### src/rtl/rat_recovery_ctrl_if.sv
// Bundle of the flush request, ROB read port and RAT restore signals around the recovery controller.
// slave is the controller's view; master is the surrounding commit/ROB/RAT view.
interface rat_recovery_ctrl_if #(
    parameter int PHY_REG_ID_WIDTH = 6,
    parameter int ROB_ID_WIDTH     = 5
);
    logic                        flush_req;
    logic                        flush_req_ready;
    logic [ROB_ID_WIDTH-1:0]     flush_rob_id;
    logic [ROB_ID_WIDTH-1:0]     flush_rob_tail_id;
    logic                        flush_rob_full;
    logic                        busy;
    logic                        flush_ack;
    logic [ROB_ID_WIDTH-1:0]     rctrl_rob_read_id;
    logic                        rctrl_rob_read_valid;
    logic                        rob_rctrl_has_dst;
    logic [PHY_REG_ID_WIDTH-1:0] rob_rctrl_new_phy_id;
    logic [PHY_REG_ID_WIDTH-1:0] rob_rctrl_old_phy_id;
    logic                        commit_rat_restore_map;
    logic [PHY_REG_ID_WIDTH-1:0] commit_rat_restore_new_phy_id;
    logic [PHY_REG_ID_WIDTH-1:0] commit_rat_restore_old_phy_id;
    logic [1:0]                  state_dbg;

    // Handshake: a flush is taken on any clock edge where flush_req && flush_req_ready;
    // a request seen while not ready is dropped, never queued. flush_ack pulses once per accepted flush.
    modport slave (
        input  flush_req, flush_rob_id, flush_rob_tail_id, flush_rob_full,
        input  rob_rctrl_has_dst, rob_rctrl_new_phy_id, rob_rctrl_old_phy_id,
        output flush_req_ready, busy, flush_ack,
        output rctrl_rob_read_id, rctrl_rob_read_valid,
        output commit_rat_restore_map, commit_rat_restore_new_phy_id, commit_rat_restore_old_phy_id,
        output state_dbg
    );

    modport master (
        output flush_req, flush_rob_id, flush_rob_tail_id, flush_rob_full,
        output rob_rctrl_has_dst, rob_rctrl_new_phy_id, rob_rctrl_old_phy_id,
        input  flush_req_ready, busy, flush_ack,
        input  rctrl_rob_read_id, rctrl_rob_read_valid,
        input  commit_rat_restore_map, commit_rat_restore_new_phy_id, commit_rat_restore_old_phy_id,
        input  state_dbg
    );
endinterface

### src/rtl/rat_recovery_ctrl.sv
// RAT rollback sequencer: walks squashed ROB entries youngest-to-oldest, one per cycle,
// and turns each returned entry into a restore_map on the RAT while holding rename stalled.
module rat_recovery_ctrl #(
    parameter int PHY_REG_ID_WIDTH = 6,
    parameter int ROB_ID_WIDTH     = 5
) (
    input logic               clk,
    input logic               rst,
    rat_recovery_ctrl_if.slave rr
);

    typedef enum logic [1:0] {
        S_IDLE  = 2'd0,
        S_WALK  = 2'd1,
        S_DRAIN = 2'd2,
        S_DONE  = 2'd3
    } state_t;

    localparam logic [ROB_ID_WIDTH:0] CNT_ONE  = (ROB_ID_WIDTH+1)'(1);
    localparam logic [ROB_ID_WIDTH:0] CNT_FULL = {1'b1, {ROB_ID_WIDTH{1'b0}}};

    state_t                  state;
    logic [ROB_ID_WIDTH-1:0] ptr;
    logic [ROB_ID_WIDTH:0]   remaining;
    logic                    read_valid_q;
    logic                    rd_pending;
    logic                    ack_q;

    logic [ROB_ID_WIDTH-1:0] span;
    logic [ROB_ID_WIDTH:0]   walk_cnt;
    logic                    accept;
    logic                    restore;

    // tail == oldest squashed id means either nothing to undo or the whole ROB; full picks which.
    always_comb begin
        span     = rr.flush_rob_tail_id - rr.flush_rob_id;
        walk_cnt = {1'b0, span};
        if ((span == '0) && rr.flush_rob_full) begin
            walk_cnt = CNT_FULL;
        end
    end

    assign accept = rr.flush_req && (state == S_IDLE);

    always_ff @(posedge clk) begin
        if (rst) begin
            state        <= S_IDLE;
            ptr          <= '0;
            remaining    <= '0;
            read_valid_q <= 1'b0;
            rd_pending   <= 1'b0;
            ack_q        <= 1'b0;
        end else begin
            rd_pending <= read_valid_q;
            ack_q      <= 1'b0;
            case (state)
                S_IDLE: begin
                    if (accept) begin
                        remaining <= walk_cnt;
                        if (walk_cnt != '0) begin
                            state        <= S_WALK;
                            ptr          <= rr.flush_rob_tail_id - 1'b1;
                            read_valid_q <= 1'b1;
                        end else begin
                            state <= S_DONE;
                            ack_q <= 1'b1;
                        end
                    end
                end
                // ptr/remaining describe the read on the bus this cycle; advance to the next older entry.
                S_WALK: begin
                    remaining <= remaining - CNT_ONE;
                    if (remaining == CNT_ONE) begin
                        state        <= S_DRAIN;
                        read_valid_q <= 1'b0;
                    end else begin
                        ptr <= ptr - 1'b1;
                    end
                end
                S_DRAIN: begin
                    state <= S_DONE;
                    ack_q <= 1'b1;
                end
                S_DONE: begin
                    state <= S_IDLE;
                end
                default: begin
                    state <= S_IDLE;
                end
            endcase
        end
    end

    // Entry without a real destination (no dst, or the hardwired-zero reg) consumes its slot silently.
    assign restore = rd_pending && rr.rob_rctrl_has_dst && (rr.rob_rctrl_new_phy_id != '0);

    assign rr.commit_rat_restore_map        = restore;
    assign rr.commit_rat_restore_new_phy_id = restore ? rr.rob_rctrl_new_phy_id : '0;
    assign rr.commit_rat_restore_old_phy_id = restore ? rr.rob_rctrl_old_phy_id : '0;

    assign rr.busy                 = (state != S_IDLE);
    assign rr.flush_req_ready      = (state == S_IDLE);
    assign rr.flush_ack            = ack_q;
    assign rr.rctrl_rob_read_valid = read_valid_q;
    assign rr.rctrl_rob_read_id    = ptr;
    assign rr.state_dbg            = state;

    a_read_only_in_walk: assert property (@(posedge clk) disable iff (rst)
        read_valid_q == (state == S_WALK));

    a_walk_has_work: assert property (@(posedge clk) disable iff (rst)
        (state == S_WALK) |-> (remaining != '0));

    a_ack_only_in_done: assert property (@(posedge clk) disable iff (rst)
        ack_q == (state == S_DONE));

endmodule
### src/flat_wrapper.sv
// flat-port wrapper written by rule: the top's interface ports become plain ports
module rat_recovery_ctrl_flat 
#(
    parameter int PHY_REG_ID_WIDTH = 6,
    parameter int ROB_ID_WIDTH     = 5
)
  (clk, rst, rr_flush_req, rr_flush_rob_id, rr_flush_rob_tail_id, rr_flush_rob_full, rr_rob_rctrl_has_dst, rr_rob_rctrl_new_phy_id, rr_rob_rctrl_old_phy_id, rr_flush_req_ready, rr_busy, rr_flush_ack, rr_rctrl_rob_read_id, rr_rctrl_rob_read_valid, rr_commit_rat_restore_map, rr_commit_rat_restore_new_phy_id, rr_commit_rat_restore_old_phy_id, rr_state_dbg);
  rat_recovery_ctrl_if #(.PHY_REG_ID_WIDTH(PHY_REG_ID_WIDTH), .ROB_ID_WIDTH(ROB_ID_WIDTH)) rr_i ();
  input logic clk;
  input logic rst;
  input wire logic [$bits(rr_i.flush_req)-1:0] rr_flush_req;
  input wire logic [$bits(rr_i.flush_rob_id)-1:0] rr_flush_rob_id;
  input wire logic [$bits(rr_i.flush_rob_tail_id)-1:0] rr_flush_rob_tail_id;
  input wire logic [$bits(rr_i.flush_rob_full)-1:0] rr_flush_rob_full;
  input wire logic [$bits(rr_i.rob_rctrl_has_dst)-1:0] rr_rob_rctrl_has_dst;
  input wire logic [$bits(rr_i.rob_rctrl_new_phy_id)-1:0] rr_rob_rctrl_new_phy_id;
  input wire logic [$bits(rr_i.rob_rctrl_old_phy_id)-1:0] rr_rob_rctrl_old_phy_id;
  output wire logic [$bits(rr_i.flush_req_ready)-1:0] rr_flush_req_ready;
  output wire logic [$bits(rr_i.busy)-1:0] rr_busy;
  output wire logic [$bits(rr_i.flush_ack)-1:0] rr_flush_ack;
  output wire logic [$bits(rr_i.rctrl_rob_read_id)-1:0] rr_rctrl_rob_read_id;
  output wire logic [$bits(rr_i.rctrl_rob_read_valid)-1:0] rr_rctrl_rob_read_valid;
  output wire logic [$bits(rr_i.commit_rat_restore_map)-1:0] rr_commit_rat_restore_map;
  output wire logic [$bits(rr_i.commit_rat_restore_new_phy_id)-1:0] rr_commit_rat_restore_new_phy_id;
  output wire logic [$bits(rr_i.commit_rat_restore_old_phy_id)-1:0] rr_commit_rat_restore_old_phy_id;
  output wire logic [$bits(rr_i.state_dbg)-1:0] rr_state_dbg;
  assign rr_i.flush_req = rr_flush_req;
  assign rr_i.flush_rob_id = rr_flush_rob_id;
  assign rr_i.flush_rob_tail_id = rr_flush_rob_tail_id;
  assign rr_i.flush_rob_full = rr_flush_rob_full;
  assign rr_i.rob_rctrl_has_dst = rr_rob_rctrl_has_dst;
  assign rr_i.rob_rctrl_new_phy_id = rr_rob_rctrl_new_phy_id;
  assign rr_i.rob_rctrl_old_phy_id = rr_rob_rctrl_old_phy_id;
  assign rr_flush_req_ready = rr_i.flush_req_ready;
  assign rr_busy = rr_i.busy;
  assign rr_flush_ack = rr_i.flush_ack;
  assign rr_rctrl_rob_read_id = rr_i.rctrl_rob_read_id;
  assign rr_rctrl_rob_read_valid = rr_i.rctrl_rob_read_valid;
  assign rr_commit_rat_restore_map = rr_i.commit_rat_restore_map;
  assign rr_commit_rat_restore_new_phy_id = rr_i.commit_rat_restore_new_phy_id;
  assign rr_commit_rat_restore_old_phy_id = rr_i.commit_rat_restore_old_phy_id;
  assign rr_state_dbg = rr_i.state_dbg;
  rat_recovery_ctrl #(.PHY_REG_ID_WIDTH(PHY_REG_ID_WIDTH), .ROB_ID_WIDTH(ROB_ID_WIDTH)) u_core (.clk(clk), .rst(rst), .rr(rr_i));
endmodule
### config.mk
export PLATFORM = asap7
export DESIGN_NAME = rat_recovery_ctrl_flat
export DESIGN_NICKNAME = d
export VERILOG_FILES = /design/src/rtl/rat_recovery_ctrl_if.sv /design/src/rtl/rat_recovery_ctrl.sv /design/src/flat_wrapper.sv
export SDC_FILE = /design/constraint.sdc
export NUM_CORES = 1
export LEC_CHECK = 0
export ABC_AREA = 1
export BUFFER_PORTS_ARGS = -buffer_cell BUFx2_ASAP7_75t_R
export CORE_ASPECT_RATIO = 0.6
export CORE_UTILIZATION = 50
export CORNER = WC
export DETAILED_ROUTE_END_ITERATION = 8
export GPL_TIMING_DRIVEN = 0
export PLACE_DENSITY = 0.78
export SYNTH_ARGS = -nofsm -noshare
export SYNTH_HDL_FRONTEND = slang
export SYNTH_SLANG_ARGS = --single-unit
### constraint.sdc
# times in ps, capacitances in fF
create_clock -name clk -period 520 [get_ports clk]
set_clock_uncertainty 10 [all_clocks]
set_input_delay 52 -clock clk [delete_from_list [all_inputs] [get_ports clk]]
set_output_delay 52 -clock clk [all_outputs]
set_load 3 [all_outputs]
### asap7_excerpts/config.mk
# Some lines of asap7/config.mk
# A value set with ?= is a default, which the design's own settings replace.
export DONT_USE_CELLS          = *x1p*_ASAP7* *xp*_ASAP7*
export DONT_USE_CELLS          += SDF* ICG*
export IO_PLACER_H             ?= M4
export IO_PLACER_V             ?= M5
export PLACE_DENSITY ?= 0.60
export MIN_ROUTING_LAYER       ?= M2
export MIN_CLK_ROUTING_LAYER   ?= M4
export MAX_ROUTING_LAYER       ?= M7
### asap7_excerpts/tech.lef
# Some lines of asap7/lef/asap7_tech_1x_201209.lef
LAYER M2
  TYPE ROUTING ;
  DIRECTION HORIZONTAL ;
  WIDTH 0.018 ;
  PITCH 0.045 0.036 ;
END M2
LAYER M3
  TYPE ROUTING ;
  DIRECTION VERTICAL ;
  PITCH 0.036 ;
  WIDTH 0.018 ;
END M3
LAYER M4
  TYPE ROUTING ;
  DIRECTION HORIZONTAL ;
  PITCH 0.048 ;
  WIDTH 0.024 ;
END M4
LAYER M5
  TYPE ROUTING ;
  DIRECTION VERTICAL ;
  PITCH 0.048 ;
  WIDTH 0.024 ;
END M5
LAYER M6
  TYPE ROUTING ;
  DIRECTION HORIZONTAL ;
  PITCH 0.064 ;
  WIDTH 0.032 ;
END M6
LAYER M7
  TYPE ROUTING ;
  DIRECTION VERTICAL ;
  PITCH 0.064 ;
  WIDTH 0.032 ;
  TYPE ROUTING ;
  DIRECTION VERTICAL ;
END M7
# Some lines of asap7/lef/asap7sc7p5t_28_R_1x_220121a.lef
SITE asap7sc7p5t
  CLASS CORE ;
  SIZE 0.054 BY 0.270 ;
END asap7sc7p5t
### asap7_excerpts/setRC.tcl
# Some lines of asap7/setRC.tcl
# kohm/um and fF/um, for estimates until the routed wires are extracted.
set_layer_rc -layer M2 -resistance 4.62311E-02 -capacitance 1.84542E-01
set_layer_rc -layer M3 -resistance 3.63251E-02 -capacitance 1.53955E-01
set_layer_rc -layer M4 -resistance 2.03083E-02 -capacitance 1.89434E-01
set_layer_rc -layer M5 -resistance 1.93005E-02 -capacitance 1.71593E-01
set_layer_rc -layer M6 -resistance 1.18619E-02 -capacitance 1.76146E-01
set_layer_rc -layer M7 -resistance 1.25311E-02 -capacitance 1.47030E-01
set_wire_rc -signal -resistance 3.23151E-02 -capacitance 1.73323E-01
set_wire_rc -clock -resistance 5.13971E-02 -capacitance 1.44549E-01
### asap7_excerpts/cells.lib
/* Parts of the Liberty data used for synthesis and timing (excerpt, values as in the source).
   Cells: for some kinds of gate, the type with the most total area after synthesis of the first
   run. Some cells of the worst setup path after synthesis of the first run are included. Some of
   that path's arcs have their delay table, with only the index points near the path's slews and
   loads. Where several tables fit an arc's edges, the slowest sets its delay; tables that set no
   delay on this path are left out. Units and nominal conditions, the same in each file, are given
   once. Other cells, attributes and tables are omitted. */
/* asap7/lib/NLDM/asap7sc7p5t_AO_RVT_SS_nldm_211120.lib.gz */
library (asap7sc7p5t_AO_RVT_SS_nldm_211120) {
  delay_model : table_lookup;
  capacitive_load_unit (1,ff);
  leakage_power_unit : "1pW";
  time_unit : "1ps";
  voltage_unit : "1V";
  nom_temperature : 100;
  nom_voltage : 0.63;
  operating_conditions (PVT_0P63V_100C) {
    process : 1;
    temperature : 100;
    voltage : 0.63;
  }
  lu_table_template (delay_template_7x7_x1) {
    variable_1 : input_net_transition;
    variable_2 : total_output_net_capacitance;
  }
  cell (AOI21x1_ASAP7_75t_R) {
    area : 0.11664;
    pin (Y) {
      direction : output;
      function : "(!A1 * !B) + (!A2 * !B)";
      timing () {
        related_pin : "A2";
        timing_sense : negative_unate;
        timing_type : combinational;
        cell_rise (delay_template_7x7_x1) {
          index_1 ("20, 40, 80");
          index_2 ("1.44, 2.88, 5.76");
          values ( \
            "23.4439, 32.6812, 50.951", \
            "28.1972, 37.7186, 55.9967", \
            "34.9589, 46.445, 66.3129" \
          );
        }
      }
    }
    pin (A1) {
      direction : input;
      capacitance : 1.02945;
    }
    pin (A2) {
      direction : input;
      capacitance : 0.885352;
    }
    pin (B) {
      direction : input;
      capacitance : 1.06635;
    }
  }
}
/* asap7/lib/NLDM/asap7sc7p5t_INVBUF_RVT_SS_nldm_220122.lib.gz */
library (asap7sc7p5t_INVBUF_RVT_SS_nldm_211120) {
  lu_table_template (delay_template_7x7_x1) {
    variable_1 : input_net_transition;
    variable_2 : total_output_net_capacitance;
  }
  cell (INVx1_ASAP7_75t_R) {
    area : 0.04374;
    pin (Y) {
      direction : output;
      function : "!A";
      timing () {
        related_pin : "A";
        timing_sense : negative_unate;
        timing_type : combinational;
        cell_rise (delay_template_7x7_x1) {
          index_1 ("5, 10, 20, 40");
          index_2 ("0.72, 1.44, 2.88");
          values ( \
            "9.93603, 14.6233, 23.8787", \
            "11.7055, 16.4251, 25.6911", \
            "15.21, 20.0288, 29.3156", \
            "20.1677, 26.8262, 36.9058" \
          );
        }
      }
    }
    pin (A) {
      direction : input;
      capacitance : 0.578766;
    }
  }
}
/* asap7/lib/NLDM/asap7sc7p5t_OA_RVT_SS_nldm_211120.lib.gz */
library (asap7sc7p5t_OA_RVT_SS_nldm_211120) {
  cell (OAI21x1_ASAP7_75t_R) {
    area : 0.11664;
    leakage_power () {
      value : 1909.21;
    }
    pin (Y) {
      direction : output;
      function : "(!A1 * !A2) + (!B)";
    }
    pin (A1) {
      direction : input;
      capacitance : 1.02824;
    }
    pin (A2) {
      direction : input;
      capacitance : 0.874367;
    }
    pin (B) {
      direction : input;
      capacitance : 1.16756;
    }
  }
}
/* asap7/lib/NLDM/asap7sc7p5t_SEQ_RVT_SS_nldm_220123.lib */
library (asap7sc7p5t_SEQ_RVT_SS_nldm_220123) {
  cell (DFFHQNx1_ASAP7_75t_R) {
    area : 0.2916;
    leakage_power () {
      value : 3148.24;
    }
    pin (QN) {
      direction : output;
      function : "IQN";
    }
    pin (CLK) {
      direction : input;
      capacitance : 0.446638;
    }
    pin (D) {
      direction : input;
      capacitance : 0.524726;
    }
    ff (IQN,IQNN) {
      clocked_on : "CLK";
      next_state : "!D";
    }
  }
}
/* asap7/lib/NLDM/asap7sc7p5t_SIMPLE_RVT_SS_nldm_211120.lib.gz */
library (asap7sc7p5t_SIMPLE_RVT_SS_nldm_211120) {
  lu_table_template (delay_template_7x7_x1) {
    variable_1 : input_net_transition;
    variable_2 : total_output_net_capacitance;
  }
  cell (FAx1_ASAP7_75t_R) {
    area : 0.20412;
    pin (CON) {
      direction : output;
      function : "(!A * !B) + (!A * !CI) + (!B * !CI)";
    }
    pin (SN) {
      direction : output;
      function : "(A * B * !CI) + (A * !B * CI) + (!A * B * CI) + (!A * !B * !CI)";
      timing () {
        related_pin : "CON";
        timing_sense : negative_unate;
        timing_type : combinational_rise;
        when : "(!A * !B * CI)";
        cell_rise (delay_template_7x7_x1) {
          index_1 ("20, 40, 80, 160");
          index_2 ("0.72, 1.44");
          values ( \
            "21.6445, 28.663", \
            "27.8997, 35.5538", \
            "36.1527, 46.5945", \
            "46.6791, 60.9076" \
          );
        }
      }
    }
    pin (A) {
      direction : input;
      capacitance : 1.68142;
    }
    pin (B) {
      direction : input;
      capacitance : 1.83977;
    }
    pin (CI) {
      direction : input;
      capacitance : 1.3961;
    }
  }
  cell (NAND2x1_ASAP7_75t_R) {
    area : 0.08748;
    pin (Y) {
      direction : output;
      function : "(!A) + (!B)";
      timing () {
        related_pin : "A";
        timing_sense : negative_unate;
        timing_type : combinational;
        cell_rise (delay_template_7x7_x1) {
          index_1 ("10, 20, 40");
          index_2 ("1.44, 2.88");
          values ( \
            "21.5823, 30.9931", \
            "25.1208, 34.5319", \
            "32.5429, 42.1174" \
          );
        }
      }
    }
    pin (A) {
      direction : input;
      capacitance : 0.924899;
    }
    pin (B) {
      direction : input;
      capacitance : 0.924444;
    }
  }
  cell (NOR2x1_ASAP7_75t_R) {
    area : 0.08748;
    leakage_power () {
      value : 1352.53;
    }
    pin (Y) {
      direction : output;
      function : "(!A * !B)";
    }
    pin (A) {
      direction : input;
      capacitance : 0.940205;
    }
    pin (B) {
      direction : input;
      capacitance : 0.955654;
    }
  }
  cell (NOR2x2_ASAP7_75t_R) {
    area : 0.1458;
    pin (Y) {
      direction : output;
      function : "(!A * !B)";
      timing () {
        related_pin : "A";
        timing_sense : negative_unate;
        timing_type : combinational;
        cell_rise (delay_template_7x7_x1) {
          index_1 ("20, 40");
          index_2 ("1.44, 2.88, 5.76");
          values ( \
            "18.1916, 22.9273, 32.2233", \
            "21.93, 27.5243, 37.4009" \
          );
        }
      }
    }
    pin (A) {
      direction : input;
      capacitance : 1.81013;
    }
    pin (B) {
      direction : input;
      capacitance : 1.92722;
    }
  }
  cell (NOR3x2_ASAP7_75t_R) {
    area : 0.2916;
    pin (Y) {
      direction : output;
      function : "(!A * !B * !C)";
      timing () {
        related_pin : "C";
        timing_sense : negative_unate;
        timing_type : combinational;
        cell_fall (delay_template_7x7_x1) {
          index_1 ("10, 20, 40, 80");
          index_2 ("1.44, 2.88");
          values ( \
            "17.7288, 21.6275", \
            "21.2642, 25.1275", \
            "28.7458, 32.8312", \
            "39.8895, 45.4417" \
          );
        }
      }
    }
    pin (A) {
      direction : input;
      capacitance : 2.50344;
    }
    pin (B) {
      direction : input;
      capacitance : 2.43679;
    }
    pin (C) {
      direction : input;
      capacitance : 2.24021;
    }
  }
}
==> Yosys cells after proc, flatten, opt, wreduce, memory -nomap -nowiden <==
Index checks and enable logic that the tools add are counted.
{ "word_totals": {"input_bits": 27, "output_inout_bits": 24, "elab_cells": 52, "ff_bits": 16} }
{ "op_classes": {"n_mux": 20, "reduce_logical": 14, "add_sub_neg": 4, "n_eq_ne": 8} }
{ "ops": {"columns": ["operator", "count"], "rows": [
  ["$mux W6", 4],
  ["$mux W5", 3],
  ["$pmux W6 S2", 1],
  ["$reduce_bool A6 Y1", 2],
  ["$pmux W5 S2", 1],
  ["$sub A5 B1 Y5 const B", 2],
  ["$pmux W2 S4", 1],
  ["$reduce_and A4 Y1", 2],
  ["$eq A6 B1 Y1 const B", 1],
  ["$mux W2", 3],
  ["$ne A2 B1 Y1 const B", 3],
  ["$sub A6 B1 Y6 const B", 1],
  ["$logic_not A5 Y1", 1],
  ["$mux W1", 5],
  ["$sub A5 B5 Y5", 1],
  ["$eq A2 B2 Y1 const B", 2],
  ["$logic_and A1 B1 Y1", 4],
  ["$pmux W1 S2", 2],
  ["$reduce_and A2 Y1", 2],
  ["$reduce_bool A2 Y1", 2],
  ["$eq A2 B1 Y1 const B", 1],
  ["$logic_not A2 Y1", 1],
  ["$ne A2 B2 Y1 const B", 1]
]} }

==> Logic depth before layout (Yosys ltp) <==
Gate-level depths: netlist of the first run.
{ "logic_depth": {"ltp_word": 8, "mapped_depth": 12, "ltp_nobuf": 12} }

==> Worst setup path before layout of the first run <==
OpenSTA, ideal clock, no wires.
{ "synth_path": {"path_kind": "in2reg", "from": "input rr_flush_rob_tail_id[0]", "to": "register u_core.ptr[1] (netlist: u_core.rr.rctrl_rob_read_id[1])", "arrival_ps": 430.1, "n_path_buf": 0, "required_ps": 480.0, "cell_stages": 12, "setup_slack_ps": 49.9, "setup_time_ps": 30.0, "cell_sequence": "INVx1 > NAND2x1 > INVx1 > FAx1 > INVx1 > NAND2x1 > NOR2x1 > NAND2x2 > NOR3x2 > AOI21x1 > NOR2x1 > NOR2x2"} }
{ "synth_via": {"elab_chain_len": 7, "elab_cells_between_ends": 11, "classes_between": "add/sub: 2; eq/ne: 1; mux: 4; reduce/logical: 4"} }
{ "synth_lines": {"columns": ["item", "line_no", "rtl"], "rows": [
  ["start: declaration", "flat_wrapper.sv:13", "input wire logic [$bits(rr_i.flush_rob_tail_id)-1:0] rr_flush_rob_tail_id;"],
  ["$sub A5 B5 Y5", "rat_recovery_ctrl.sv:36", "span = rr.flush_rob_tail_id - rr.flush_rob_id;"],
  ["$logic_not A5 Y1", "rat_recovery_ctrl.sv:38", "if ((span == '0) && rr.flush_rob_full) begin"],
  ["$logic_and A1 B1 Y1", "rat_recovery_ctrl.sv:38", null],
  ["$mux W6", "rat_recovery_ctrl.sv:38", null],
  ["$reduce_bool A6 Y1", "rat_recovery_ctrl.sv:60", "if (walk_cnt != '0) begin"],
  ["$ne A2 B1 Y1 (no line)", null, null],
  ["$reduce_and A4 Y1 (no line)", null, null],
  ["end signal: assignment", "rat_recovery_ctrl.sv:62", "ptr <= rr.flush_rob_tail_id - 1'b1;"],
  ["end signal: assignment", "rat_recovery_ctrl.sv:77", "ptr <= ptr - 1'b1;"],
  ["end: declaration", "rat_recovery_ctrl.sv:23", "logic [ROB_ID_WIDTH-1:0] ptr;"]
]} }
Several ways; a longest one is shown, not always the timed one. The select of a mux whose other input is x is not followed.
A chain may end at the register's enable or synchronous reset.

==> Final worst setup path of the first run <==
{ "layout_path": {"from": "input rr_flush_rob_tail_id[0]", "to": "register u_core.ptr[4] (netlist: u_core.rr.rctrl_rob_read_id[4])"} }
The elaborated chain is that of the path after synthesis.

==> The excerpt's cells in the synthesized netlist of the first run <==
{ "synth_cells_by_type": {"columns": ["lib_cell", "count", "area_um2"], "rows": [
  ["DFFHQNx1", 16, 4.666],
  ["NOR2x1", 26, 2.274],
  ["OAI21x1", 13, 1.516],
  ["AOI21x1", 10, 1.166],
  ["NAND2x1", 13, 1.137],
  ["INVx1", 24, 1.050],
  ["NOR2x2", 5, 0.729],
  ["NOR3x2", 1, 0.292],
  ["FAx1", 1, 0.204],
  ["other types (21)", 82, 8.704],
  ["all cells", 191, 21.739]
]} }

==> Slew, load and delay along the worst setup path after synthesis of the first run <==
OpenSTA, ideal clock, no wires.
{ "synth_path_start": {"path_kind": "in2reg", "input_arrival_ps": 52.0} }
{ "synth_arcs": {"columns": ["lib_cell", "pins", "edges", "input_slew_ps", "load_cap_fF", "cell_delay_ps"], "rows": [
  ["INVx1", "A -> Y", "fall -> rise", 0.0, 1.44, 12.8],
  ["NAND2x1", "B -> Y", "rise -> fall", 24.0, 1.75, 19.8],
  ["INVx1", "A -> Y", "fall -> rise", 23.5, 1.39, 20.9],
  ["FAx1", "CI -> CON", "rise -> fall", 26.3, 2.96, 47.1],
  ["FAx1", "CON -> SN", "fall -> rise", 73.9, 0.58, 32.9],
  ["INVx1", "A -> Y", "rise -> fall", 51.9, 1.40, 25.8],
  ["NAND2x1", "A -> Y", "fall -> rise", 26.8, 2.08, 31.8],
  ["NOR2x1", "A -> Y", "rise -> fall", 42.0, 1.91, 31.4],
  ["NAND2x2", "B -> Y", "fall -> rise", 32.5, 2.15, 24.0],
  ["NOR3x2", "C -> Y", "rise -> fall", 28.9, 2.86, 28.5],
  ["AOI21x1", "A2 -> Y", "fall -> rise", 31.5, 4.75, 47.4],
  ["NOR2x1", "B -> Y", "rise -> fall", 78.1, 1.81, 37.6],
  ["NOR2x2", "A -> Y", "fall -> rise", 37.7, 0.52, 18.0]
]} }
{ "synth_path_end": {"arrival_ps": 430.1, "required_ps": 480.0, "setup_slack_ps": 49.9} }

==> summary.md, run 1 <==
| Metric | Value |
|---|---|
| Inserted Diodes | `0` |
| Worst hold margin | `around 9.7 ps` |
| Worst hold path class | `input port to flip-flop` |
| Worst VDD drop | `1850 uV` |
| H-Tree Depth | `1` |
| Routed WL | `a little under 400 um` |
| Leakage | `307 nW` |
| Die Y | `slightly above 7 um` |
| Multi-input combinational cell area | `15.4 um^2` |
| Synth Area per Inst | `0.114 um^2` |
| Vias/cell | `between 5 and 6` |
| Sequential fraction of the synthesis area | `0.215` |
| Hold EP | `u_core.rr.rctrl_rob_read_id[0]` |
| Die area | `around 75 um^2` |
| Fraction of registers with async set/reset | `0` |
| Placement Rows | `18` |
| Ys flop type | `DFFHQNx1` |
| Highest metal used | `M5` |
| Via count | `1637` |
| Worst EP arrival | `between 500 and 600 ps` |
| Hold buffer count at cts | `0` |
| TritonRoute pass-1 iters | `4` |
| Post-DR wirelength/cell | `1.42 um` |
| Starting Density | `0.528` |
| GRT overflow | `0` |
| CTS max path bufs | `2` |
| Status | `complete, no violations` |
| Worst r2r src | `u_core.rr.state_dbg[0]` |
| Most numerous cell in the Yosys netlist | `NOR2x1` |
| Placeable Area | `41.2 um^2` |
| Largest net degree at the start of global routing | `11` |
| Hold Path Cell Cnt | `2` |
| Buffers on Ports | `49` |
| Final hold viol count | `0` |
| CTS sink cnt | `16` |
| # nets final | `roughly 270` |
| Drc violations | `0` |
| CP Data Required Time | `between 500 and 600 ps` |
| Synthesis Warnings | `1` |
| Fin crit period | `469 ps` |
| First DRT Iteration DRCs | `29` |
| Hold Startpoint | `rst` |
| Final max-slew violation count | `0` |
| FF/Latch Area | `4.67 um^2` |
| M3 wire length | `146 um` |
| Max FO, Critical Path | `5` |
| Setup CP Type | `input port to flip-flop` |
| RSZ-0062 raised after global routing | `no` |
| Synth Register Bits | `16` |
| Clk Latency, worst-skew pair | `~66 ps` |
| Wl on M2 | `184 um` |
| Clock buffer count from CTS | `3` |
| Mapped Area | `21.7 um^2` |
| Post-DP HPWL | `approximately 350 um` |
| Startpoint Class | `input port` |
| Clock Tree Root | `BUFx2` |
| Fmax | `2130 MHz` |
| Area growth, synth to finish | `22.8%` |
| Top post-synthesis cells by count | `NOR2x1 (26), INVx1 (24), DFFHQNx1 (16)` |
| Fin Setup TNS | `0 ps` |
| Max-Slew Margin vs Limit | `0.617` |
| Post-CTS resize count | `0` |
| Tcrit/Tclk final | `0.903` |
| Crit end category | `flip-flop` |
| Max Cap Viol | `0` |
| Post-synth top area share | `0.215` |
| P per Cell Area | `roughly 5800 nW/um^2` |
| Global Route Usage Sum | `0.0688` |
| R2r endpoint | `u_core.rr.rctrl_rob_read_id[2]` |
| Ranking of synthesized cells by area | `DFFHQNx1 (21%), NOR2x1 (10%), OAI21x1 (7.0%), AOI21x1 (5.4%), AND2x2 (5.2%)` |
| Clock-pin slew on the worst setup and hold paths | `46 ps` |
| Antenna viol nets, final | `0` |
| Setup violations, final | `0` |
| Reg2Reg Depth | `8` |
| GPL Wtd Cong | `0.519` |
| IO Pins | `51` |
| Post-CTS Setup Bufs | `0` |
| R2R setup slack | `roughly 60 ps` |
| M4 WL | `roughly 52 um` |
| Die Wd | `10.5 um` |
| Worst-margin pin slew | `123 ps` |
| Share of cells above drive strength 1 | `0.447` |
| Number of global-route vias before repair | `roughly 1500` |
| CTS tree | `done` |
| Syn Nets | `219` |
| Fill cells | `between 200 and 250` |
| Synth Instances | `191` |
| Leading area contributor after synthesis | `DFFHQNx1` |
| First-pass GRT wire length | `between 600 and 700 um` |
| Netlist cell types | `30` |
-- cells in the final DEF, fill, tap and decap left out --
cell type / count
AND3x1: 12
XNOR2x2: 5
OA21x2: 7
DFFHQNx1: 16
INVx1: 24
OAI21x1: 13
NOR3x1: 2
NOR2x1: 26
AO21x2: 1
XOR2x1: 1
OA211x2: 2
OR2x2: 1
AOI21x1: 10
AND2x2: 13
AOI211x1: 1
XOR2x2: 7
FAx1: 1
AND2x4: 1
AO21x1: 13
NOR2x2: 5
NAND2x1: 13
NAND2x2: 3
OR3x1: 1
NAND3x1: 1
BUFx2: 55
OR4x2: 1
INVx3: 2
BUFx4f: 1
INVx2: 4
OR4x1: 1
NOR3x2: 1
-- worst max-delay path by stage --
| stage | end | depth (start not counted) | slack (ps) | from |
|---|---|---|---|---|
| floorplan | u_core.rr.rctrl_rob_read_id[1] | 12 | 50 | rr_flush_rob_tail_id[0] |
| global placement | u_core.rr.rctrl_rob_read_id[2] | 13 | -21 | rr_flush_rob_tail_id[0] |
| detailed placement | u_core.rr.rctrl_rob_read_id[4] | 13 | -31 | rr_flush_rob_tail_id[0] |
| CTS | u_core.rr.rctrl_rob_read_id[4] | 13 | 43 | rr_flush_rob_tail_id[0] |
| global route | u_core.rr.rctrl_rob_read_id[4] | 13 | 20 | rr_flush_rob_tail_id[0] |
| finish | u_core.rr.rctrl_rob_read_id[4] | 13 | 51 | rr_flush_rob_tail_id[0] |
-- routing by layer --
layer / vias up / track usage
M3: 99 / 0.108
M1: 711 / -
M4: 19 / 0.0288
M7: - / 0
M2: 808 / 0.186
M5: 0 / 0.0153
M6: 0 / 0
-- cell families after synthesis --
kind of cell | share of synthesized area
AO/OA/AOI/OAI | 0.232
XOR/XNOR | 0.0966
adder cells (fa/ha/maj) | 0.00939
buffers and inverters | 0.0758
flip-flops | 0.215
AND/OR/NAND/NOR | 0.372
-- cell type report --
cell class,count,share of cell area
tap,36,0.0393
inverter,30,0.0535
buffer,3,0.00819
multi-input combinational,142,0.578
timing repair buffer,49,0.134
sequential,16,0.175
clock buffer,4,0.0126
-- flip-flops by register name, indices dropped and copies added, names as in the netlist --
register	cells
u_core.remaining	6
u_core.rr.rctrl_rob_read_id	5
u_core.rr.state_dbg	2
u_core.rd_pending	1
u_core.rr.flush_ack	1
u_core.rr.rctrl_rob_read_valid	1
-- power by group --
part	internal [mW]	leakage, nW	total (mW)	switching (mW)
Sequential	0.0400	44.5	0.0454	0.00542
Clock	0.00736	4.71	0.0169	0.00953
Combinational	0.0412	258	0.0926	0.0511
-- worst max-delay path: stages --
cell and delay [ps]:
BUFx2 28, INVx1 25, NAND2x1 25, INVx1 23, FAx1 86, INVx1 27
NAND2x1 33, NOR2x1 33, NAND2x2 25, NOR3x2 31, AOI21x1 53, NOR2x1 41
NOR2x2 19
-- metrics by stage --
| stage | cell area, um^2 | instances | utilization | setup slack [ps] | power, mW |
|---|---|---|---|---|---|
| floorplan | 21.7 | 191 | - | 49.9 | 0.124 |
| global placement | 26.4 | 276 | 0.640 | -21.5 | 0.139 |
| detailed placement | 26.4 | 276 | 0.640 | -30.7 | 0.140 |
| CTS | 26.7 | 280 | 0.648 | 43.1 | 0.156 |
| global route | 26.7 | 280 | 0.648 | 20.2 | 0.161 |
| finish | 26.7 | 280 | 0.648 | 50.6 | 0.155 |
Power figures use the tool's default switching activity.
==> run 2, diff against run 1 <==
--- a/config.mk
+++ b/config.mk
@@ -5,14 +5,14 @@
 export SDC_FILE = /design/constraint.sdc
 export NUM_CORES = 1
 export LEC_CHECK = 0
-export ABC_AREA = 1
+export ABC_AREA = 0
 export BUFFER_PORTS_ARGS = -buffer_cell BUFx2_ASAP7_75t_R
 export CORE_ASPECT_RATIO = 0.6
-export CORE_UTILIZATION = 50
+export CORE_UTILIZATION = 52
 export CORNER = WC
 export DETAILED_ROUTE_END_ITERATION = 8
 export GPL_TIMING_DRIVEN = 0
-export PLACE_DENSITY = 0.78
+export PLACE_DENSITY = 0.81
 export SYNTH_ARGS = -nofsm -noshare
 export SYNTH_HDL_FRONTEND = slang
 export SYNTH_SLANG_ARGS = --single-unit
==> summary.md, run 2 <==
| Metric | Value |
|---|---|
| Vias/cell | `7.08 (+21%)` |
| R2r endpoint | `u_core.rr.rctrl_rob_read_id[3]` |
| Worst r2r src | `u_core.rr.state_dbg[1]` |
| Tcrit/Tclk final | `0.981 (+0.0785)` |
| Crit path to | `u_core.rr.rctrl_rob_read_id[3]` |
| Global Route Usage Sum | `0.0886 (+0.0198)` |
| Max FFs per register | `6 (unchanged)` |
| Top post-synthesis cells by count | `AND3x1 (25), OA21x2 (19), INVx1 (18), DFFHQNx1 (16)` |
| Fraction of registers with async set/reset | `0 (unchanged)` |
| Post-synth top area share | `0.225 (+0.0104)` |
| PnR Total Power | `0.108 mW (-30%)` |
| Die Wd | `10.2 um (-3.4%)` |
| CP Data Required Time | `560 ps (+6 ps)` |
| Largest net degree at the start of global routing | `11 (unchanged)` |
| Leading area contributor after synthesis | `DFFHQNx1` |
| Number of global-route vias before repair | `1724 (+11%)` |
| Worst hold margin | `16.4 ps (+6.74 ps)` |
| CTS tree | `done` |
| Ys flop type | `DFFHQNx1` |
| CTS max path bufs | `2 (unchanged)` |
| Sequential fraction of the synthesis area | `0.225 (+0.0104)` |
| Netlist cell types | `37 (+23%)` |
| Inserted Diodes | `0 (unchanged)` |
| Routed WL | `502 um (+26%)` |
| Commonest non-fill, non-tap cells in the layout | `BUFx2 (58), AND3x1 (24), OA21x2 (19), INVx1 (17), DFFHQNx1 (16)` |
| Worst setup margin | `9.78 ps (-40.8 ps)` |
| Most flops, register | `u_core.remaining` |
| Placed Instances | `262 (-5.1%)` |
| Worst-margin pin slew | `104 ps (-18.2 ps)` |
| Max-Slew Margin vs Limit | `0.674 (+0.0568)` |
| Fmax | `1960 MHz (-8.0%)` |
| P per Cell Area | `4160 nW/um^2 (-28%)` |
| Via count | `1891 (+16%)` |
| Synthesis Warnings | `1 (unchanged)` |
| Post-DP HPWL | `414 um (+17%)` |
| Clock buffer count from CTS | `3 (unchanged)` |
| Non-Filler Instances | `267 (-4.6%)` |
| Setup violations, final | `0 (unchanged)` |
| GRT overflow | `0 (unchanged)` |
| Syn Nets | `206 (-5.9%)` |
| CTS sink cnt | `16 (unchanged)` |
| Die Y | `6.89 um (-3.0%)` |
| Synth Area per Inst | `0.116 um^2 (+2.3%)` |
| Startpoint Class | `input port` |
| Leakage | `327 nW (+6.4%)` |
| Final max-slew violation count | `0 (unchanged)` |
| R2R setup slack | `43 ps (-17 ps)` |
| Drc violations | `0 (unchanged)` |
| Max FO, Critical Path | `7 (+2)` |
| Clock Tree Root | `BUFx2` |
| Worst setup startpoint | `rr_flush_rob_tail_id[0]` |
| First-pass GRT wire length | `804 um (+21%)` |
| # nets final | `263 (-3.7%)` |
| Placeable Area | `37.2 um^2 (-9.8%)` |
| Setup CP Type | `input port to flip-flop` |
| IO Pins | `51 (unchanged)` |
| Crit end category | `flip-flop` |
| GPL Wtd Cong | `0.578 (+12%)` |
| Worst hold path class | `input port to flip-flop` |
| H-Tree Depth | `1 (unchanged)` |
| Area growth, synth to finish | `25.5%` |
| Status | `complete, no violations` |
| Ranking of synthesized cells by area | `DFFHQNx1 (23%), AND3x1 (11%), OA21x2 (9.4%), XNOR2x2 (5.4%), AND2x2 (3.8%)` |
| Clock-pin slew on the worst setup and hold paths | `46 ps (about the same)` |
| Reg2Reg Depth | `8 (unchanged)` |
| Worst VDD drop | `1280 uV (-31%)` |
| Starting Density | `0.558 (+0.0300)` |
| Mapped Area | `20.7 um^2 (-4.6%)` |
| DP Worst Slack | `-75.5 ps (-44.8 ps)` |
| Synth Instances | `178 (-6.8%)` |
| Post-DR wirelength/cell | `1.88 um (+33%)` |
| Clk Latency, worst-skew pair | `67 ps (about the same)` |
| Final hold viol count | `0 (unchanged)` |
| Max Cap Viol | `0 (unchanged)` |
| First DRT Iteration DRCs | `87 (+200%)` |
| Die area | `70.0 um^2 (-6.4%)` |
| Buffers on Ports | `50 (+2.0%)` |
| Most numerous cell in the Yosys netlist | `AND3x1` |
| Antenna viol nets, final | `0 (unchanged)` |
| Placement Rows | `17 (-1)` |
| TritonRoute pass-1 iters | `4 (unchanged)` |
| Most common cell after layout, fill and taps aside | `BUFx2` |
| Fin crit period | `510 ps (+40.8 ps)` |
| Share of cells above drive strength 1 | `0.511 (+0.0640)` |
| Worst EP arrival | `550 ps (+47 ps)` |
| Synth Register Bits | `16 (unchanged)` |
[run 2: changes by cell type in the layout (fill, tap and decap cells not counted), sizes merged, moves of 6 or more]
cell   before  now
AND3       12   25
AOI21      10    4
BUF        56   63
INV        30   23
NOR2       31    6
OA21        7   19
OAI21      13    3
XOR2        8    2
[run 2: critical path, stage by stage]
cell     delay [ps]
BUFx2            38
INVx3            23
AND2x4           32
FAx1             51
BUFx3            44
MAJx2            34
MAJx2            35
XNOR2x2          64
AO32x1           55
BUFx6f           34
NAND2x1          15
OA211x2          45
BUFx6f           24
[run 2: layer usage]
metal	global-route usage	vias to the layer above	wire (um)	part of all wire
M5	0.0213	0	16	0.032
M7	0	-	0	0
M3	0.154	165	211	0.42
M1	-	735	-	-
M2	0.223	961	200	0.40
M6	0	0	0	0
M4	0.0362	30	73	0.15
[run 2: what timing repair did]
action	CTS	global route
hold buffers	1	0
setup buffers	0	1
endpoints found under the setup margin	1	1
resized for setup	0	1
endpoints found under the hold margin	2	0
pin swaps	1	2
[run 2: worst min path at each step]
stage,endpoint,cells past startpoint,slack (ps),from
after global routing,u_core.rd_pending,3,14,rst
after detailed placement,u_core.rd_pending,2,74,rst
final,u_core.rd_pending,3,16,rst
after global placement,u_core.rd_pending,2,73,rst
after CTS,u_core.rd_pending,3,16,rst
after floorplan,u_core.rd_pending,1,35,rst
[run 2: area by class of cell]
class                      count  area (um^2)
tap                           34        0.991
fill                         205         11.2
timing repair buffer          52         3.81
buffer                         8        0.816
inverter                      23         1.18
multi-input combinational    131         14.3
clock buffer                   3        0.219
sequential                    16         4.67
[run 2: where the power goes]
part           internal [mW]  total, mW  switching, mW  leakage [nW]
sequential            0.0342     0.0380        0.00377          44.3
combinational         0.0284     0.0567         0.0280           280
clock                0.00466     0.0136        0.00892          2.83
[run 2: metrics by stage]
step	utilization	instance area [um^2]	setup TNS [ps]
6_report	0.700	26.0	0
4_1_cts	0.697	25.9	0
3_3_place_gp	0.689	25.6	-233
2_1_floorplan	-	21.0	0
3_5_place_dp	0.689	25.6	-271
5_1_grt	0.700	26.0	-0.708
[run 2: cell families after synthesis]
group                      synth area share
and+or+nand+nor                       0.306
AOI/OAI and AO/OA                     0.265
buffers and inverters                0.0949
DFF                                   0.225
xor gates and xnor gates             0.0865
adders and majority gates            0.0225
==> run 3, diff against run 2 <==
--- a/config.mk
+++ b/config.mk
@@ -5,14 +5,14 @@
 export SDC_FILE = /design/constraint.sdc
 export NUM_CORES = 1
 export LEC_CHECK = 0
-export ABC_AREA = 0
+export ABC_AREA = 1
 export BUFFER_PORTS_ARGS = -buffer_cell BUFx2_ASAP7_75t_R
 export CORE_ASPECT_RATIO = 0.6
-export CORE_UTILIZATION = 52
+export CORE_UTILIZATION = 53
 export CORNER = WC
 export DETAILED_ROUTE_END_ITERATION = 8
 export GPL_TIMING_DRIVEN = 0
-export PLACE_DENSITY = 0.81
+export PLACE_DENSITY = 0.82
 export SYNTH_ARGS = -nofsm -noshare
 export SYNTH_HDL_FRONTEND = slang
 export SYNTH_SLANG_ARGS = --single-unit
==> summary.md, run 3 (synthesis results as in run 1) <==
| Metric | Value |
|---|---|
| Worst hold margin | `8.75 ps (-7.66 ps)` |
| CTS max path bufs | `2 (unchanged)` |
| H-Tree Depth | `1 (unchanged)` |
| Hold EP | `u_core.rr.rctrl_rob_read_id[0]` |
| Placement Rows | `18 (+1)` |
| Most flops, register | `u_core.remaining` |
| TritonRoute pass-1 iters | `3 (-1)` |
| Setup violations, final | `0 (unchanged)` |
| Number of global-route vias before repair | `1534 (-11%)` |
| Leakage | `307 nW (-6.0%)` |
| Post-CTS Setup Bufs | `0 (unchanged)` |
| Clock power frac | `0.111 (-0.015)` |
| Crit end category | `flip-flop` |
| Setup CP Type | `input port to flip-flop` |
| Worst VDD drop | `1920 uV (+49%)` |
| P per Cell Area | `5800 nW/um^2 (+39%)` |
| Hold Startpoint | `rst` |
| R2R setup slack | `61 ps (+18 ps)` |
| Comb pwr share | `0.596 (+0.073)` |
| FF/Latch Area | `4.67 um^2 (unchanged)` |
| Worst EP arrival | `498 ps (-52 ps)` |
| Max Cap Viol | `0 (unchanged)` |
| CTS sink cnt | `16 (unchanged)` |
| Max FO, Critical Path | `5 (-2)` |
| Internal power | `0.0885 mW (+32%)` |
| Clock Tree Root | `BUFx2` |
| Hold Path Cell Cnt | `2 (-1)` |
| GPL Wtd Cong | `0.527 (-8.8%)` |
| First DRT Iteration DRCs | `43 (-51%)` |
| Post-DR wirelength/cell | `1.41 um (-25%)` |
| Most common cell after layout, fill and taps aside | `BUFx2` |
| Clock-pin slew on the worst setup and hold paths | `47 ps (about the same)` |
| Multi-input combinational cell area | `15.4 um^2 (+7.6%)` |
| Vias/cell | `5.93 (-16%)` |
| Antenna viol nets, final | `0 (unchanged)` |
| Starting Density | `0.545 (-0.0127)` |
| Net Sw Power | `0.0662 mW (+63%)` |
| Clock buffer count from CTS | `3 (unchanged)` |
| Status | `complete, no violations` |
| Area growth, synth to finish | `22.8%` |
| Post-CTS resize count | `0 (unchanged)` |
| Die Wd | `10.3 um (+1.2%)` |
| Non-Filler Instances | `280 (+4.9%)` |
| CP Data Required Time | `556 ps (-3 ps)` |
| Via count | `1661 (-12%)` |
| Switching Fraction | `0.427 (+0.0513)` |
| CTS tree | `done` |
| Reg2Reg Depth | `8 (unchanged)` |
| Placeable Area | `39.9 um^2 (+7.3%)` |
| IO Pins | `51 (unchanged)` |
| Global Route Usage Sum | `0.0728 (-0.0158)` |
| DP Worst Slack | `-23.4 ps (+52.1 ps)` |
| Fill cells | `236 (+15%)` |
| GRT overflow | `0 (unchanged)` |
| Max FFs per register | `6 (unchanged)` |
| Tcrit/Tclk final | `0.888 (-0.0937)` |
| # nets final | `273 (+3.8%)` |
| Routed WL | `394 um (-22%)` |
| Placed Instances | `276 (+5.3%)` |
| Worst r2r src | `u_core.rr.state_dbg[0]` |
| Worst setup margin | `58.5 ps (+48.7 ps)` |
| R2r endpoint | `u_core.rr.rctrl_rob_read_id[2]` |
| Share of cells above drive strength 1 | `0.447 (-0.0640)` |
| Startpoint Class | `input port` |
| Buffers on Ports | `49 (-2.0%)` |
| Hold buffer count at cts | `0 (-1)` |
| Max-Slew Margin vs Limit | `0.619 (-0.0546)` |
| First-pass GRT wire length | `680 um (-15%)` |
| Commonest non-fill, non-tap cells in the layout | `BUFx2 (55), NOR2x1 (26), INVx1 (24), DFFHQNx1 (16)` |
| Worst-margin pin slew | `122 ps (+17.5 ps)` |
| Post-DP HPWL | `351 um (-15%)` |
| Inserted Diodes | `0 (unchanged)` |
| Final hold viol count | `0 (unchanged)` |
| RSZ-0062 raised after global routing | `no` |
| Fin crit period | `462 ps (-48.7 ps)` |
| Die area | `71.5 um^2 (+2.2%)` |
| Worst hold path class | `input port to flip-flop` |
| Drc violations | `0 (unchanged)` |
| Die Y | `6.96 um (+1.0%)` |
| Final max-slew violation count | `0 (unchanged)` |
| Sequential power share | `0.293 (-0.058)` |
| Largest net degree at the start of global routing | `11 (unchanged)` |
| Clk Latency, worst-skew pair | `67 ps (about the same)` |
| Fmax | `2170 MHz (+11%)` |
==> run 3: worst max path at each step <==
stage               depth (start not counted)                              to                    start  slack [ps]
global route                               13  u_core.rr.rctrl_rob_read_id[2]  rr_flush_rob_tail_id[0]          33
finish                                     13  u_core.rr.rctrl_rob_read_id[2]  rr_flush_rob_tail_id[0]          58
CTS                                        13  u_core.rr.rctrl_rob_read_id[2]  rr_flush_rob_tail_id[0]          53
floorplan                                  12  u_core.rr.rctrl_rob_read_id[1]  rr_flush_rob_tail_id[0]          50
global placement                           13  u_core.rr.rctrl_rob_read_id[2]  rr_flush_rob_tail_id[0]         -21
detailed placement                         13  u_core.rr.rctrl_rob_read_id[2]  rr_flush_rob_tail_id[0]         -23
==> run 3: worst max-delay path, stage by stage <==
cell     delay (ps)
BUFx2            28
INVx1            24
NAND2x1          24
INVx1            23
FAx1             85
INVx1            27
NAND2x1          34
NOR2x1           32
NAND2x2          25
NOR3x2           30
AOI21x1          51
NOR2x1           41
NOR2x2           19
==> run 3: final cells by class <==
| cell class | count | area share |
|---|---|---|
| clock buffers | 4 | 0.0126 |
| repair buffers | 49 | 0.134 |
| plain buffers | 3 | 0.00819 |
| flip-flops and latches | 16 | 0.175 |
| well taps | 36 | 0.0393 |
| inverters | 30 | 0.0535 |
| multi-input cells | 142 | 0.578 |
==> run 3: metrics by stage <==
stage | setup TNS (ps) | power [mW] | cell area, um^2 | utilization
after floorplan | 0 | 0.124 | 21.7 | -
after global placement | -88.1 | 0.139 | 26.4 | 0.661
after detailed placement | -93.2 | 0.140 | 26.4 | 0.661
after CTS | 0 | 0.156 | 26.7 | 0.669
after global routing | 0 | 0.161 | 26.7 | 0.669
final | 0 | 0.155 | 26.7 | 0.669
==> run 3: metal layers <==
metal  wire, um  GRT usage  up-vias
M2          184      0.192      825
M5           12     0.0162        0
M6            0          0        0
M1            -          -      711
M3          151      0.116      103
M4           46     0.0332       22
M7            0          0        -
==> run 3: power by group through the flow <==
stage | combinational, mW | clock (mW) | sequential, mW
finish | 0.0923 | 0.0172 | 0.0454
global route | 0.0971 | 0.0181 | 0.0459
CTS | 0.0931 | 0.0172 | 0.0454
detailed placement | 0.0929 | 0 | 0.0467
global placement | 0.0923 | 0 | 0.0467
floorplan | 0.0780 | 0 | 0.0461
